$ cat config.mk
export PLATFORM = ihp-sg13g2
export DESIGN_NAME = pll_lock_supervisor_flat
export DESIGN_NICKNAME = d
export VERILOG_FILES = /design/src/rtl/pll_sup_pkg.sv /design/src/rtl/pll_lock_supervisor_if.sv /design/src/rtl/pll_lock_supervisor_sync2.sv /design/src/rtl/pll_lock_supervisor.sv /design/src/flat_wrapper.sv
export SDC_FILE = /design/constraint.sdc
export NUM_CORES = 1
export LEC_CHECK = 0
export BUFFER_PORTS_ARGS = -buffer_cell sg13g2_buf_2
export CAP_MARGIN = 0
export CORE_AREA = 25 25 88 91
export CTS_CLUSTER_SIZE = 4
export DETAILED_ROUTE_END_ITERATION = 10
export DIE_AREA = 0 0 113 116
export HOLD_SLACK_MARGIN = 0.05
export PLACE_DENSITY = 0.56
export SLEW_MARGIN = 40
export SYNTH_ARGS = -nofsm -noshare
export SYNTH_HDL_FRONTEND = slang
export SYNTH_SLANG_ARGS = --single-unit
$ cat constraint.sdc
create_clock -name clk -period 1.95 [get_ports clk]
set_input_delay 0.195 -clock clk [delete_from_list [all_inputs] [get_ports clk]]
set_output_delay 0.195 -clock clk [all_outputs]
set_load 0.03 [all_outputs]
$ cat src/rtl/pll_sup_pkg.sv
// Shared types for the PLL lock supervisor: state encoding and status widths.
package pll_sup_pkg;
  localparam int STATE_W    = 3;
  localparam int LOSS_CNT_W = 8;

  typedef enum logic [STATE_W-1:0] {
    RST_PLL   = 3'd0,
    WAIT_LOCK = 3'd1,
    STABLE    = 3'd2,
    RUN       = 3'd3,
    FAULT     = 3'd4
  } state_t;

  function automatic int max3(input int a, input int b, input int c);
    int m;
    m = (a > b) ? a : b;
    return (m > c) ? m : c;
  endfunction
endpackage

$ cat src/rtl/pll_lock_supervisor_if.sv
// Supervisor <-> PLL/system bundle. Status signals exist only with PLL_SUP_STATUS_EN.
interface pll_sup_if;
  import pll_sup_pkg::*;
  logic locked;
  logic restart;
  logic pll_areset;
  logic sys_rst_n;
  logic fault;
  logic lock_loss;
`ifdef PLL_SUP_STATUS_EN
  logic [LOSS_CNT_W-1:0] lock_loss_cnt;
  logic [STATE_W-1:0]    state_o;
`endif

  modport master (
    input  locked, restart,
`ifdef PLL_SUP_STATUS_EN
    output lock_loss_cnt, state_o,
`endif
    output pll_areset, sys_rst_n, fault, lock_loss
  );

  modport slave (
    output locked, restart,
`ifdef PLL_SUP_STATUS_EN
    input  lock_loss_cnt, state_o,
`endif
    input  pll_areset, sys_rst_n, fault, lock_loss
  );
endinterface

$ cat src/rtl/pll_lock_supervisor_sync2.sv
// Two-flop synchronizer for a single asynchronous level.
module sync2 (
  input  logic clk,
  input  logic rst,
  input  logic d,
  output logic q
);
  logic s1;

  always_ff @(posedge clk) begin
    if (rst) begin
      s1 <= 1'b0;
      q  <= 1'b0;
    end else begin
      s1 <= d;
      q  <= s1;
    end
  end
endmodule

$ cat src/rtl/pll_lock_supervisor.sv
// PLL bring-up supervisor: resets the PLL, waits for a stable lock, then releases sys_rst_n.
// Optional status outputs (loss counter, state) under `PLL_SUP_STATUS_EN.
module pll_lock_supervisor
  import pll_sup_pkg::*;
#(
  parameter int PLL_RST_CYCLES     = 4,
  parameter int LOCK_STABLE_CYCLES = 16,
  parameter int TIMEOUT_CYCLES     = 64,
  parameter int MAX_RETRIES        = 3
) (
  input logic      clk,
  input logic      rst,
  pll_sup_if.master bus
);
  localparam int CNT_MAX = max3(PLL_RST_CYCLES, LOCK_STABLE_CYCLES, TIMEOUT_CYCLES);
  localparam int CNT_W   = $clog2(CNT_MAX + 1);
  localparam int RTY_W   = (MAX_RETRIES < 1) ? 1 : $clog2(MAX_RETRIES + 1);

  state_t             state, state_nx;
  logic [CNT_W-1:0]   cnt, cnt_nx;
  logic [RTY_W-1:0]   rty, rty_nx;
  logic               loss_nx;
  logic               lock_s;
  logic               pll_areset_q, sys_rst_n_q, fault_q, lock_loss_q;

  sync2 u_sync (.clk(clk), .rst(rst), .d(bus.locked), .q(lock_s));

  always_comb begin
    state_nx = state;
    rty_nx   = rty;
    loss_nx  = 1'b0;
    // Counter saturates rather than wrapping while parked in RUN/FAULT.
    cnt_nx   = (cnt == CNT_W'(CNT_MAX)) ? cnt : cnt + 1'b1;
    if (bus.restart) begin
      state_nx = RST_PLL;
      rty_nx   = '0;
    end else begin
      case (state)
        RST_PLL:
          if (cnt == CNT_W'(PLL_RST_CYCLES - 1)) state_nx = WAIT_LOCK;
        WAIT_LOCK:
          if (lock_s) state_nx = STABLE;
          else if (cnt == CNT_W'(TIMEOUT_CYCLES - 1)) begin
            if (rty == RTY_W'(MAX_RETRIES)) state_nx = FAULT;
            else begin
              rty_nx   = rty + 1'b1;
              state_nx = RST_PLL;
            end
          end
        STABLE:
          if (!lock_s) state_nx = WAIT_LOCK;
          else if (cnt == CNT_W'(LOCK_STABLE_CYCLES - 1)) begin
            state_nx = RUN;
            rty_nx   = '0;
          end
        RUN:
          if (!lock_s) begin
            state_nx = RST_PLL;
            loss_nx  = 1'b1;
          end
        FAULT: ;
        default: state_nx = RST_PLL;
      endcase
    end
    if (bus.restart || (state_nx != state)) cnt_nx = '0;
  end

  // Outputs are decoded from the next state so they change on the same edge as the state.
  always_ff @(posedge clk) begin
    if (rst) begin
      state        <= RST_PLL;
      cnt          <= '0;
      rty          <= '0;
      pll_areset_q <= 1'b1;
      sys_rst_n_q  <= 1'b0;
      fault_q      <= 1'b0;
      lock_loss_q  <= 1'b0;
    end else begin
      state        <= state_nx;
      cnt          <= cnt_nx;
      rty          <= rty_nx;
      pll_areset_q <= (state_nx == RST_PLL) || (state_nx == FAULT);
      sys_rst_n_q  <= (state_nx == RUN);
      fault_q      <= (state_nx == FAULT);
      lock_loss_q  <= loss_nx;
    end
  end

  assign bus.pll_areset = pll_areset_q;
  assign bus.sys_rst_n  = sys_rst_n_q;
  assign bus.fault      = fault_q;
  assign bus.lock_loss  = lock_loss_q;

`ifdef PLL_SUP_STATUS_EN
  logic [LOSS_CNT_W-1:0] loss_cnt;

  always_ff @(posedge clk) begin
    if (rst)                         loss_cnt <= '0;
    else if (loss_nx && ~&loss_cnt)  loss_cnt <= loss_cnt + 1'b1;
  end

  assign bus.lock_loss_cnt = loss_cnt;
  assign bus.state_o       = state;
`endif
endmodule

$ cat src/flat_wrapper.sv
// flat-port wrapper written by rule: the top's interface ports become plain ports
module pll_lock_supervisor_flat import pll_sup_pkg::*;
#(
  parameter int PLL_RST_CYCLES     = 4,
  parameter int LOCK_STABLE_CYCLES = 16,
  parameter int TIMEOUT_CYCLES     = 64,
  parameter int MAX_RETRIES        = 3
)
  (clk, rst, bus_locked, bus_restart, bus_pll_areset, bus_sys_rst_n, bus_fault, bus_lock_loss);
  pll_sup_if bus_i ();
  input logic clk;
  input logic rst;
  input wire logic [$bits(bus_i.locked)-1:0] bus_locked;
  input wire logic [$bits(bus_i.restart)-1:0] bus_restart;
  output wire logic [$bits(bus_i.pll_areset)-1:0] bus_pll_areset;
  output wire logic [$bits(bus_i.sys_rst_n)-1:0] bus_sys_rst_n;
  output wire logic [$bits(bus_i.fault)-1:0] bus_fault;
  output wire logic [$bits(bus_i.lock_loss)-1:0] bus_lock_loss;
  assign bus_i.locked = bus_locked;
  assign bus_i.restart = bus_restart;
  assign bus_pll_areset = bus_i.pll_areset;
  assign bus_sys_rst_n = bus_i.sys_rst_n;
  assign bus_fault = bus_i.fault;
  assign bus_lock_loss = bus_i.lock_loss;
  pll_lock_supervisor #(.PLL_RST_CYCLES(PLL_RST_CYCLES), .LOCK_STABLE_CYCLES(LOCK_STABLE_CYCLES), .TIMEOUT_CYCLES(TIMEOUT_CYCLES), .MAX_RETRIES(MAX_RETRIES)) u_core (.clk(clk), .rst(rst), .bus(bus_i));
endmodule
# Word level (Yosys, flattened, before mapping)
# Index checks and enable logic that the tools add are counted.
totals:
  elab_cells: 54
  latch_bits: 0
  register_bits: 18
  n_memories: 0
  mem_bits_rw: 0
  input_bits: 4
  rom_bits: 0
  output_inout_bits: 4
classes:
  n_reduce_logical: 9
  bitwise: 1
  n_eq_ne: 17
  mul: 0
  order_cmp: 0
  n_mux: 16
  shifts: 0
  add_sub_neg: 2
  div_mod_pow: 0
op_table:
  columns: ["cell", "count"]
  rows:
  - ["$mux 3", 8]
  - ["$pmux 3 s5", 1]
  - ["$mux 2", 5]
  - ["$eq 3x2->1 const B", 3]
  - ["$add 7x1->7 const B", 1]
  - ["$eq 7x2->1 const B", 1]
  - ["$eq 7x4->1 const B", 1]
  - ["$eq 7x6->1 const B", 1]
  - ["$eq 7x7->1 const B", 1]
  - ["$eq 3x3->1 const B", 2]
  - ["$logic_not 3->1", 2]
  - ["$ne 2x2->1 const B", 3]
  - ["$reduce_and 6->1", 1]
  - ["$ne 2x1->1 const B", 2]
  - ["$pmux 2 s2", 1]
  - ["$reduce_or 2->1", 2]
  - ["$eq 3x1->1 const B", 1]
  - ["$ne 3x3->1", 1]
  - ["$reduce_or 3->1", 1]
  - ["$add 2x1->2 const B", 1]
  - ["$eq 2x2->1 const B", 1]
  - ["$logic_or 1x1->1", 2]
  - ["$reduce_bool 2->1", 1]
  - ["$mux 1", 1]
  - ["$not 1->1", 1]

# Logic depth before layout (Yosys ltp)
# Gate-level depths: netlist of the first run.
logic_depth:
  depth_word: 9
  ltp_mapped: 5
  ltp_nobuf: 4

# By module
# A second synthesis of the first run with hierarchy kept.
unflattened:
  hier_cells: 109
  area_unflattened_um2: 1799.9
by_module_without_submodules:
  columns: ["mod", "area_per_inst_um2", "cells_each", "n_inst", "seq_area_each_um2"]
  rows:
  - ["pll_lock_supervisor", 1676.5, 104, 1, 734.8]
  - ["sync2", 123.4, 5, 1, 98.0]

# Least setup slack after synthesis of the first run
# OpenSTA, ideal clock, no wires.
synth_path:
  path_kind: "register to register"
  start: "reg u_core.cnt[2]"
  end: "reg u_core.cnt[2]"
  period_less_slack_ns: 1.084
  setup_ns: 0.129
  required_ns: 1.821
  stages_incl_launch_ff: 6
  setup_slack_ns: 0.866
  arrival_time_ns: 0.955
  path_cell_list: "dfrbpq_1 > nand4_1 > or2_1 > a221oi_1 > buf_2 > nor4_1"
synth_via:
  elab_chain_len: 8
synth_lines:
  columns: ["element", "line", "rtl"]
  rows:
  - ["from (decl)", "pll_lock_supervisor.sv:20", "logic [CNT_W-1:0] cnt, cnt_nx;"]
  - ["from (signal assigned)", "pll_lock_supervisor.sv:80", "cnt <= cnt_nx;"]
  - ["$eq 7x4->1 or $eq 7x6->1 (tied branches)", "pll_lock_supervisor.sv:52, pll_lock_supervisor.sv:43", null]
  - ["$mux 3 (on tied branches)", "pll_lock_supervisor.sv:52, pll_lock_supervisor.sv:43", null]
  - ["$mux 3 (on tied branches)", "pll_lock_supervisor.sv:51, pll_lock_supervisor.sv:42", null]
  - ["$pmux 3 s5", "pll_lock_supervisor.sv:38", "case (state)"]
  - ["$mux 3", "pll_lock_supervisor.sv:34", "if (bus.restart) begin"]
  - ["$ne 3x3->1", "pll_lock_supervisor.sv:65", "if (bus.restart || (state_nx != state)) cnt_nx = '0;"]
  - ["$logic_or 1x1->1", "pll_lock_supervisor.sv:65", null]
  - ["$reduce_or 2->1 (no source line)", null, null]
# Parallel ways exist; a longest one is shown, timed or not.
# A chain may end at the register's enable or synchronous reset.

# Worst setup path after layout of the first run
# Ends and elaborated chain as after synthesis.

==> key figures, run 1 <==
Critical path
  – CP Capture Type: register
  – Crit start category: register
  – Worst path required time: 2.00 ns
  – Crit-path cells: nand4_1, or2_1, a221oi_1, nor4_1
  – Crit-path slowest cell: a221oi_1
  – Crit path DAT: 1.49 ns
  – Worst Path Max Fanout: 7
  – Worst stage delay on the critical path: 0.41 ns
  – Kind of critical path: register to register

Routing
  – DRT Wirelength: 2.38 mm
  – Final ANT Viol Nets: 0
  – Via/cell ratio: 5.77
  – Residual DRC: 0
  – DR vias: 721
  – Initial DRT Pass Iterations: 4
  – 1st-iter DRT viols: 66
  – Routed len/inst: 19.1 um

Global route
  – Pin count of the biggest net entering global routing: 9
  – GRT Util Overall: 2.83%
  – Global-route wire length before repair: 3.93 mm
  – Grt ovf: 0
  – Initial antenna violation count: 0
  – Vias in the first global route: 683

Synthesis
  – Post-synthesis sequential area ratio: 51.7%
  – Warnings from Yosys: 1
  – Synth area leaders: dfrbpq_1 (52%), nor4_1 (5.4%), a21oi_1 (3.4%), nor3_1 (3.4%), nand3b_1 (3.2%)
  – Post-synthesis cell area: 0.00161 mm^2
  – Synthesized instance count: 96
  – Top cell type's share of synthesized area: 51.7%
  – Ys flop type: dfrbpq_1
  – Synth Register Bits: 17
  – Cell taking the most area after synthesis: dfrbpq_1
  – Syn Area/Cell: 16.8 um^2
  – Synth unique cells: 25

STA
  – Pins Over Slew Limit: 0
  – Setup Skew: 0.00322 ns
  – Max Clock Freq: 694 MHz
  – Worst hold margin: 0.138 ns
  – Final Hold Viols: 0
  – Pins over their fanout limit: 0
  – RSZ-0062 raised after global routing: no
  – Final min period: 1.44 ns
  – Relative slew margins: 81.6%
  – Setup TNS: 0 ns
  – Final worst slack: 0.510 ns
  – Tightest Pin Transition: 0.462 ns
  – Final Setup Violations: 0
  – Fin crit share: 73.8%

Clock network
  – TritonCTS clock tree: built
  – Post-CTS Repair Setup Buffers: 0
  – Post_cts resized: 0
  – Clock transition at path regs: 0.05 ns
  – Worst-case clock buffer depth: 2
  – Hold_buf cts: 0
  – CTS buffer count: 5
  – # H-tree levels: 2
  – Sink Count: 17
  – Clk Latency, worst-skew pair: 0.18 ns
  – Root buf cell: buf_2

Floorplan
  – Die W: 113 um
  – Row count: 17
  – Die area: 0.0131 mm^2
  – Num ports: 8
  – Die height: 116 um
  – Placeable Area: 0.00401 mm^2
  – Tap Count: 0
  – Effective utilization at floorplan: 40.2%

Place
  – Worst slack, placed: 0.562 ns
  – Dpl cell area: 0.00177 mm^2
  – Final GP Congestion: 0.475
  – HPWL after detailed placement: 1.82 mm
  – Port bufs: 7

Job
  – Max-Cap Viols: 0

Power
  – VDD IR max: 1.18 mV
  – Final Power: 621 uW
  – Lkg Pwr: 138 nW
  – Power Density: 338 mW/mm^2

Layout
  – Layout cell share with drive strength beyond 1: 10.4%
  – Fin area: 0.00184 mm^2
  – Filler instances: 258
  – Most frequent cells in the layout: dfrbpq_1 (17), tiehi (17), buf_2 (12)
  – Ant. Diodes: 0
  – Area occupied by multi-input gates: 724 um^2
  – Reg area: 833 um^2
  – Final #Nets: 128
  – Layout area overhead: 14.0%

Run status
  – Status: finished clean

Min path
  – Hold Path Class: input pin to register
==> through the flow <==
step	cells	util, %
floorplan	112	-
global placement	117	44.3
detailed placement	117	44.3
CTS	125	45.8
global route	125	45.8
finish	125	45.8
==> flip-flops by register name, summed over array words and instances (netlist names) <==
signal and cells:
u_core.cnt 7, u_core.rty 2, u_core.state 2, u_core.bus.fault 1, u_core.bus.lock_loss 1, u_core.bus.pll_areset 1
u_core.bus.sys_rst_n 1, u_core.u_sync.q 1, u_core.u_sync.s1 1
==> power by group <==
part,total [mW],switching (mW),internal [mW]
combinational,0.0157,0.00995,0.00569
clock,0.132,0.0768,0.0554
sequential,0.473,0.00257,0.470
==> layer usage <==
metal	part of all wire, %	track usage [%]	wire length (um)
Metal5	0	0	0
Metal4	4.1	0	98
Metal3	46	5.01	1100
Metal2	50	6.43	1180
==> logic make-up (layout without fill, tap and decap cells) <==
kind of cell,after synthesis,count (layout),synth area share (%)
compound gates,14,14,8.67
xor+xnor,5,5,4.50
buf+inv,7,20,2.93
flops,17,17,51.7
other cells,1,17,0.450
simple gates,52,52,31.8
==> cell type report <==
cell class,count,share of cell area (%)
Clock buffer,5,2.47
Clock inverter,3,0.889
Inverter,3,0.889
Multi-Input combinational cell,71,39.4
Sequential cell,17,45.4
Tie cell,17,6.72
Timing Repair Buffer,9,4.25
==> final timing paths <==
| path | startpoint | to | slack, ns | cells past startpoint |
|---|---|---|---|---|
| worst max-delay path | u_core.cnt[2]$_SDFFE_PP0N_ | u_core.cnt[2]$_SDFFE_PP0N_ | 0.51 | 4 |
| worst min-delay path | rst | u_core.u_sync.q$_SDFF_PP0_ | 0.14 | 2 |
| worst max register to register | u_core.cnt[2]$_SDFFE_PP0N_ | u_core.cnt[2]$_SDFFE_PP0N_ | 0.51 | 4 |
| worst min register to register | u_core.u_sync.s1$_SDFF_PP0_ | u_core.u_sync.q$_SDFF_PP0_ | 0.27 | 1 |
==> synthesized netlist by cell type, drive strengths merged (3+ instances only) <==
master  number
nand3b       4
nor3         6
inv          3
a21oi        6
xnor2        3
buf          4
nor2         5
dfrbpq      17
nor2b        4
nand2b       3
nand2        4
nor4         9
o21ai        5
or2          4
nand3        4
and2         5
==> worst max-delay path, delay by kind of cell, from the launching register on <==
family	cells	cell delay, ns
simple gates	3	0.65
compound gates	1	0.41
flops	1	0.24
Power figures use the tool's default switching activity.
==> run 2, diff against run 1 <==
- PLACE_DENSITY: 0.56 -> 0.58
- clock period: 1.95 -> 1.3 ns (I/O delays scaled with it)
==> run 2 against run 1 <==
Effect of this change: sequential power increased by 50%; final cell count increased by 3.2%; utilization increased by 0.90 points; critical endpoint is now u_core.bus.fault$_SDFF_PP0_; setup slack got worse by 0.36 ns; wire length increased by 11%; sequential share of layout area decreased by 0.88 points; non-clock buffer count increased by 4; largest cell class unchanged; cell area increased by 2.0%; hold slack got worse by 0.066 ns.
==> key figures, run 2 (synthesized netlist as in run 1, its figures left out) <==
Run status
  – Status: finished clean

Critical path
  – Crit. path cell count: 5 (+1)
  – Crit start category: register
  – Worst Path Max Fanout: 6 (-1)
  – R2r worst-path depth: 5 (+1)
  – Kind of critical path: register to register
  – CP top delay family: simple AND/OR/NAND/NOR gates
  – Worst path required time: 1.37 ns (-0.63 ns)
  – Worst path buffer plus inverter count: 1 (+1)
  – Worst stage delay on the critical path: 0.25 ns (-0.16 ns)
  – CP Capture Type: register
  – Crit-path cells: nand4_1, buf_1, nor4_2, nand3_1, a21oi_1
  – Crit path DAT: 1.22 ns (-0.27 ns)
  – Crit-path slowest cell: nor4_2

Global route
  – Global-route wire length before repair: 4.31 mm (+9.7%)
  – Vias in the first global route: 700 (+2.5%)
  – Pin count of the biggest net entering global routing: 8 (-1)
  – Grt ovf: 0 (unchanged)
  – Initial antenna violation count: 0 (unchanged)
  – GRT Util Overall: 3.08% (+0.24 points)

Floorplan
  – Die W: 113 um (unchanged)
  – Row count: 17 (unchanged)
  – Effective utilization at floorplan: 40.2% (unchanged)
  – Tap Count: 0 (unchanged)
  – Placeable Area: 0.00401 mm^2 (unchanged)
  – Die height: 116 um (unchanged)
  – Die area: 0.0131 mm^2 (unchanged)
  – Num ports: 8 (unchanged)

Routing
  – Via/cell ratio: 5.63 (-2.4%)
  – DRT Metal2 WL: 1.52 mm (+28%)
  – DR WL Metal4: 41 um (-58%)
  – Routed len/inst: 20.6 um (+7.8%)
  – 1st-iter DRT viols: 21 (-68%)
  – Initial DRT Pass Iterations: 4 (unchanged)
  – Metal3 WL: 1.09 mm (-0.91%)
  – DRT Wirelength: 2.65 mm (+11%)
  – Final ANT Viol Nets: 0 (unchanged)
  – Residual DRC: 0 (unchanged)
  – DR vias: 726 (+0.69%)

Power
  – Power Density: 499 mW/mm^2 (+48%)
  – VDD IR max: 3.42 mV (+190%)
  – Final Power: 934 uW (+50%)
  – Lkg Pwr: 135 nW (-1.8%)

STA
  – Tightest Pin Transition: 0.317 ns (-0.144 ns)
  – Fin crit share: 88.7% (+15 points)
  – Pins Over Slew Limit: 0 (unchanged)
  – Max Clock Freq: 867 MHz (+25%)
  – Setup Skew: 0.00242 ns (-0.000793 ns)
  – Relative slew margins: 87.3% (+5.8 points)
  – Final min period: 1.15 ns (-0.287 ns)
  – Final worst slack: 0.147 ns (-0.363 ns)
  – Final Hold Viols: 0 (unchanged)
  – Final Setup Violations: 0 (unchanged)
  – Setup TNS: 0 ns (unchanged)
  – RSZ-0062 raised after global routing: no
  – Pins over their fanout limit: 0 (unchanged)

Layout
  – Max reg flops: 7 (unchanged)
  – Reg area: 833 um^2 (unchanged)
  – Layout area overhead: 16.2%
  – Largest regs: u_core.cnt (7), u_core.rty (2), u_core.state (2)
  – Layout cell share with drive strength beyond 1: 10.9% (+0.45 points)
  – Area occupied by multi-input gates: 724 um^2 (unchanged)
  – Top reg by flops: u_core.cnt
  – Final #Nets: 132 (+3.1%)
  – Most frequent cells in the layout: dfrbpq_1 (17), tiehi (17), buf_2 (12)
  – Filler instances: 258 (unchanged)
  – Ant. Diodes: 0 (unchanged)

Place
  – Final GP Congestion: 0.469 (-1.3%)
  – Port bufs: 7 (unchanged)
  – HPWL after detailed placement: 2.06 mm (+13%)
  – Worst slack, placed: 0.101 ns (-0.461 ns)

Clock network
  – Post-CTS Repair Setup Buffers: 0 (unchanged)
  – CTS buffer count: 5 (unchanged)
  – Sink Count: 17 (unchanged)
  – Worst-case clock buffer depth: 2 (unchanged)
  – # H-tree levels: 2 (unchanged)
  – TritonCTS clock tree: built
  – Hold_buf cts: 0 (unchanged)
  – Root buf cell: buf_2
  – Clk Latency, worst-skew pair: 0.18 ns (about the same)
  – Clock transition at path regs: 0.05 ns (about the same)
  – Post_cts resized: 0 (unchanged)

Min path
  – Hold Path Class: input pin to register
  – Hold depth: 2 (unchanged)

Job
  – Max-Cap Viols: 0 (unchanged)
-- run 2: stage by stage --
stage          hold WS (ns)  utilization [%]  std cells  instance area [um^2]
5_1_grt              0.0585             46.7        129                  1870
4_1_cts              0.0637             46.2        127                  1850
3_5_place_dp          0.254             44.6        119                  1790
3_3_place_gp          0.251             44.6        119                  1790
2_1_floorplan         0.183                -        112                  1730
6_report             0.0721             46.7        129                  1870
-- run 2: layout make-up --
cell class / instances / share of cell area (%)
sequential: 17 / 44.5
multi-input combinational: 71 / 38.7
tie: 17 / 6.59
timing repair buffer: 13 / 6.10
clock buffer: 5 / 2.42
clock inverter: 3 / 0.872
inverter: 3 / 0.872
-- run 2: final timing paths --
kind / start / end / slack (ns)
worst min-delay path: rst / u_core.u_sync.s1$_SDFF_PP0_ / 0.07
worst min register to register: u_core.u_sync.s1$_SDFF_PP0_ / u_core.u_sync.q$_SDFF_PP0_ / 0.27
worst max register to register: u_core.cnt[2]$_SDFFE_PP0N_ / u_core.bus.fault$_SDFF_PP0_ / 0.15
worst max-delay path: u_core.cnt[2]$_SDFFE_PP0N_ / u_core.bus.fault$_SDFF_PP0_ / 0.15
-- run 2: worst register-to-register path, stage delays in order, from the launching register on --
cell	delay, ns
dfrbpq_1	0.24
nand4_1	0.17
buf_1	0.15
nor4_2	0.25
nand3_1	0.15
a21oi_1	0.08
-- run 2: layer usage --
metal	GRT usage (%)	vias up	share of wire, %
Metal2	7.98	311	57
Metal3	4.65	12	41
Metal4	0	0	1.5
Metal5	0	-	0
Metal1	-	403	-
-- run 2: where the power goes --
part	switching [mW]	internal (mW)
Sequential	0.00373	0.706
Combinational	0.0163	0.0104
Clock	0.115	0.0831
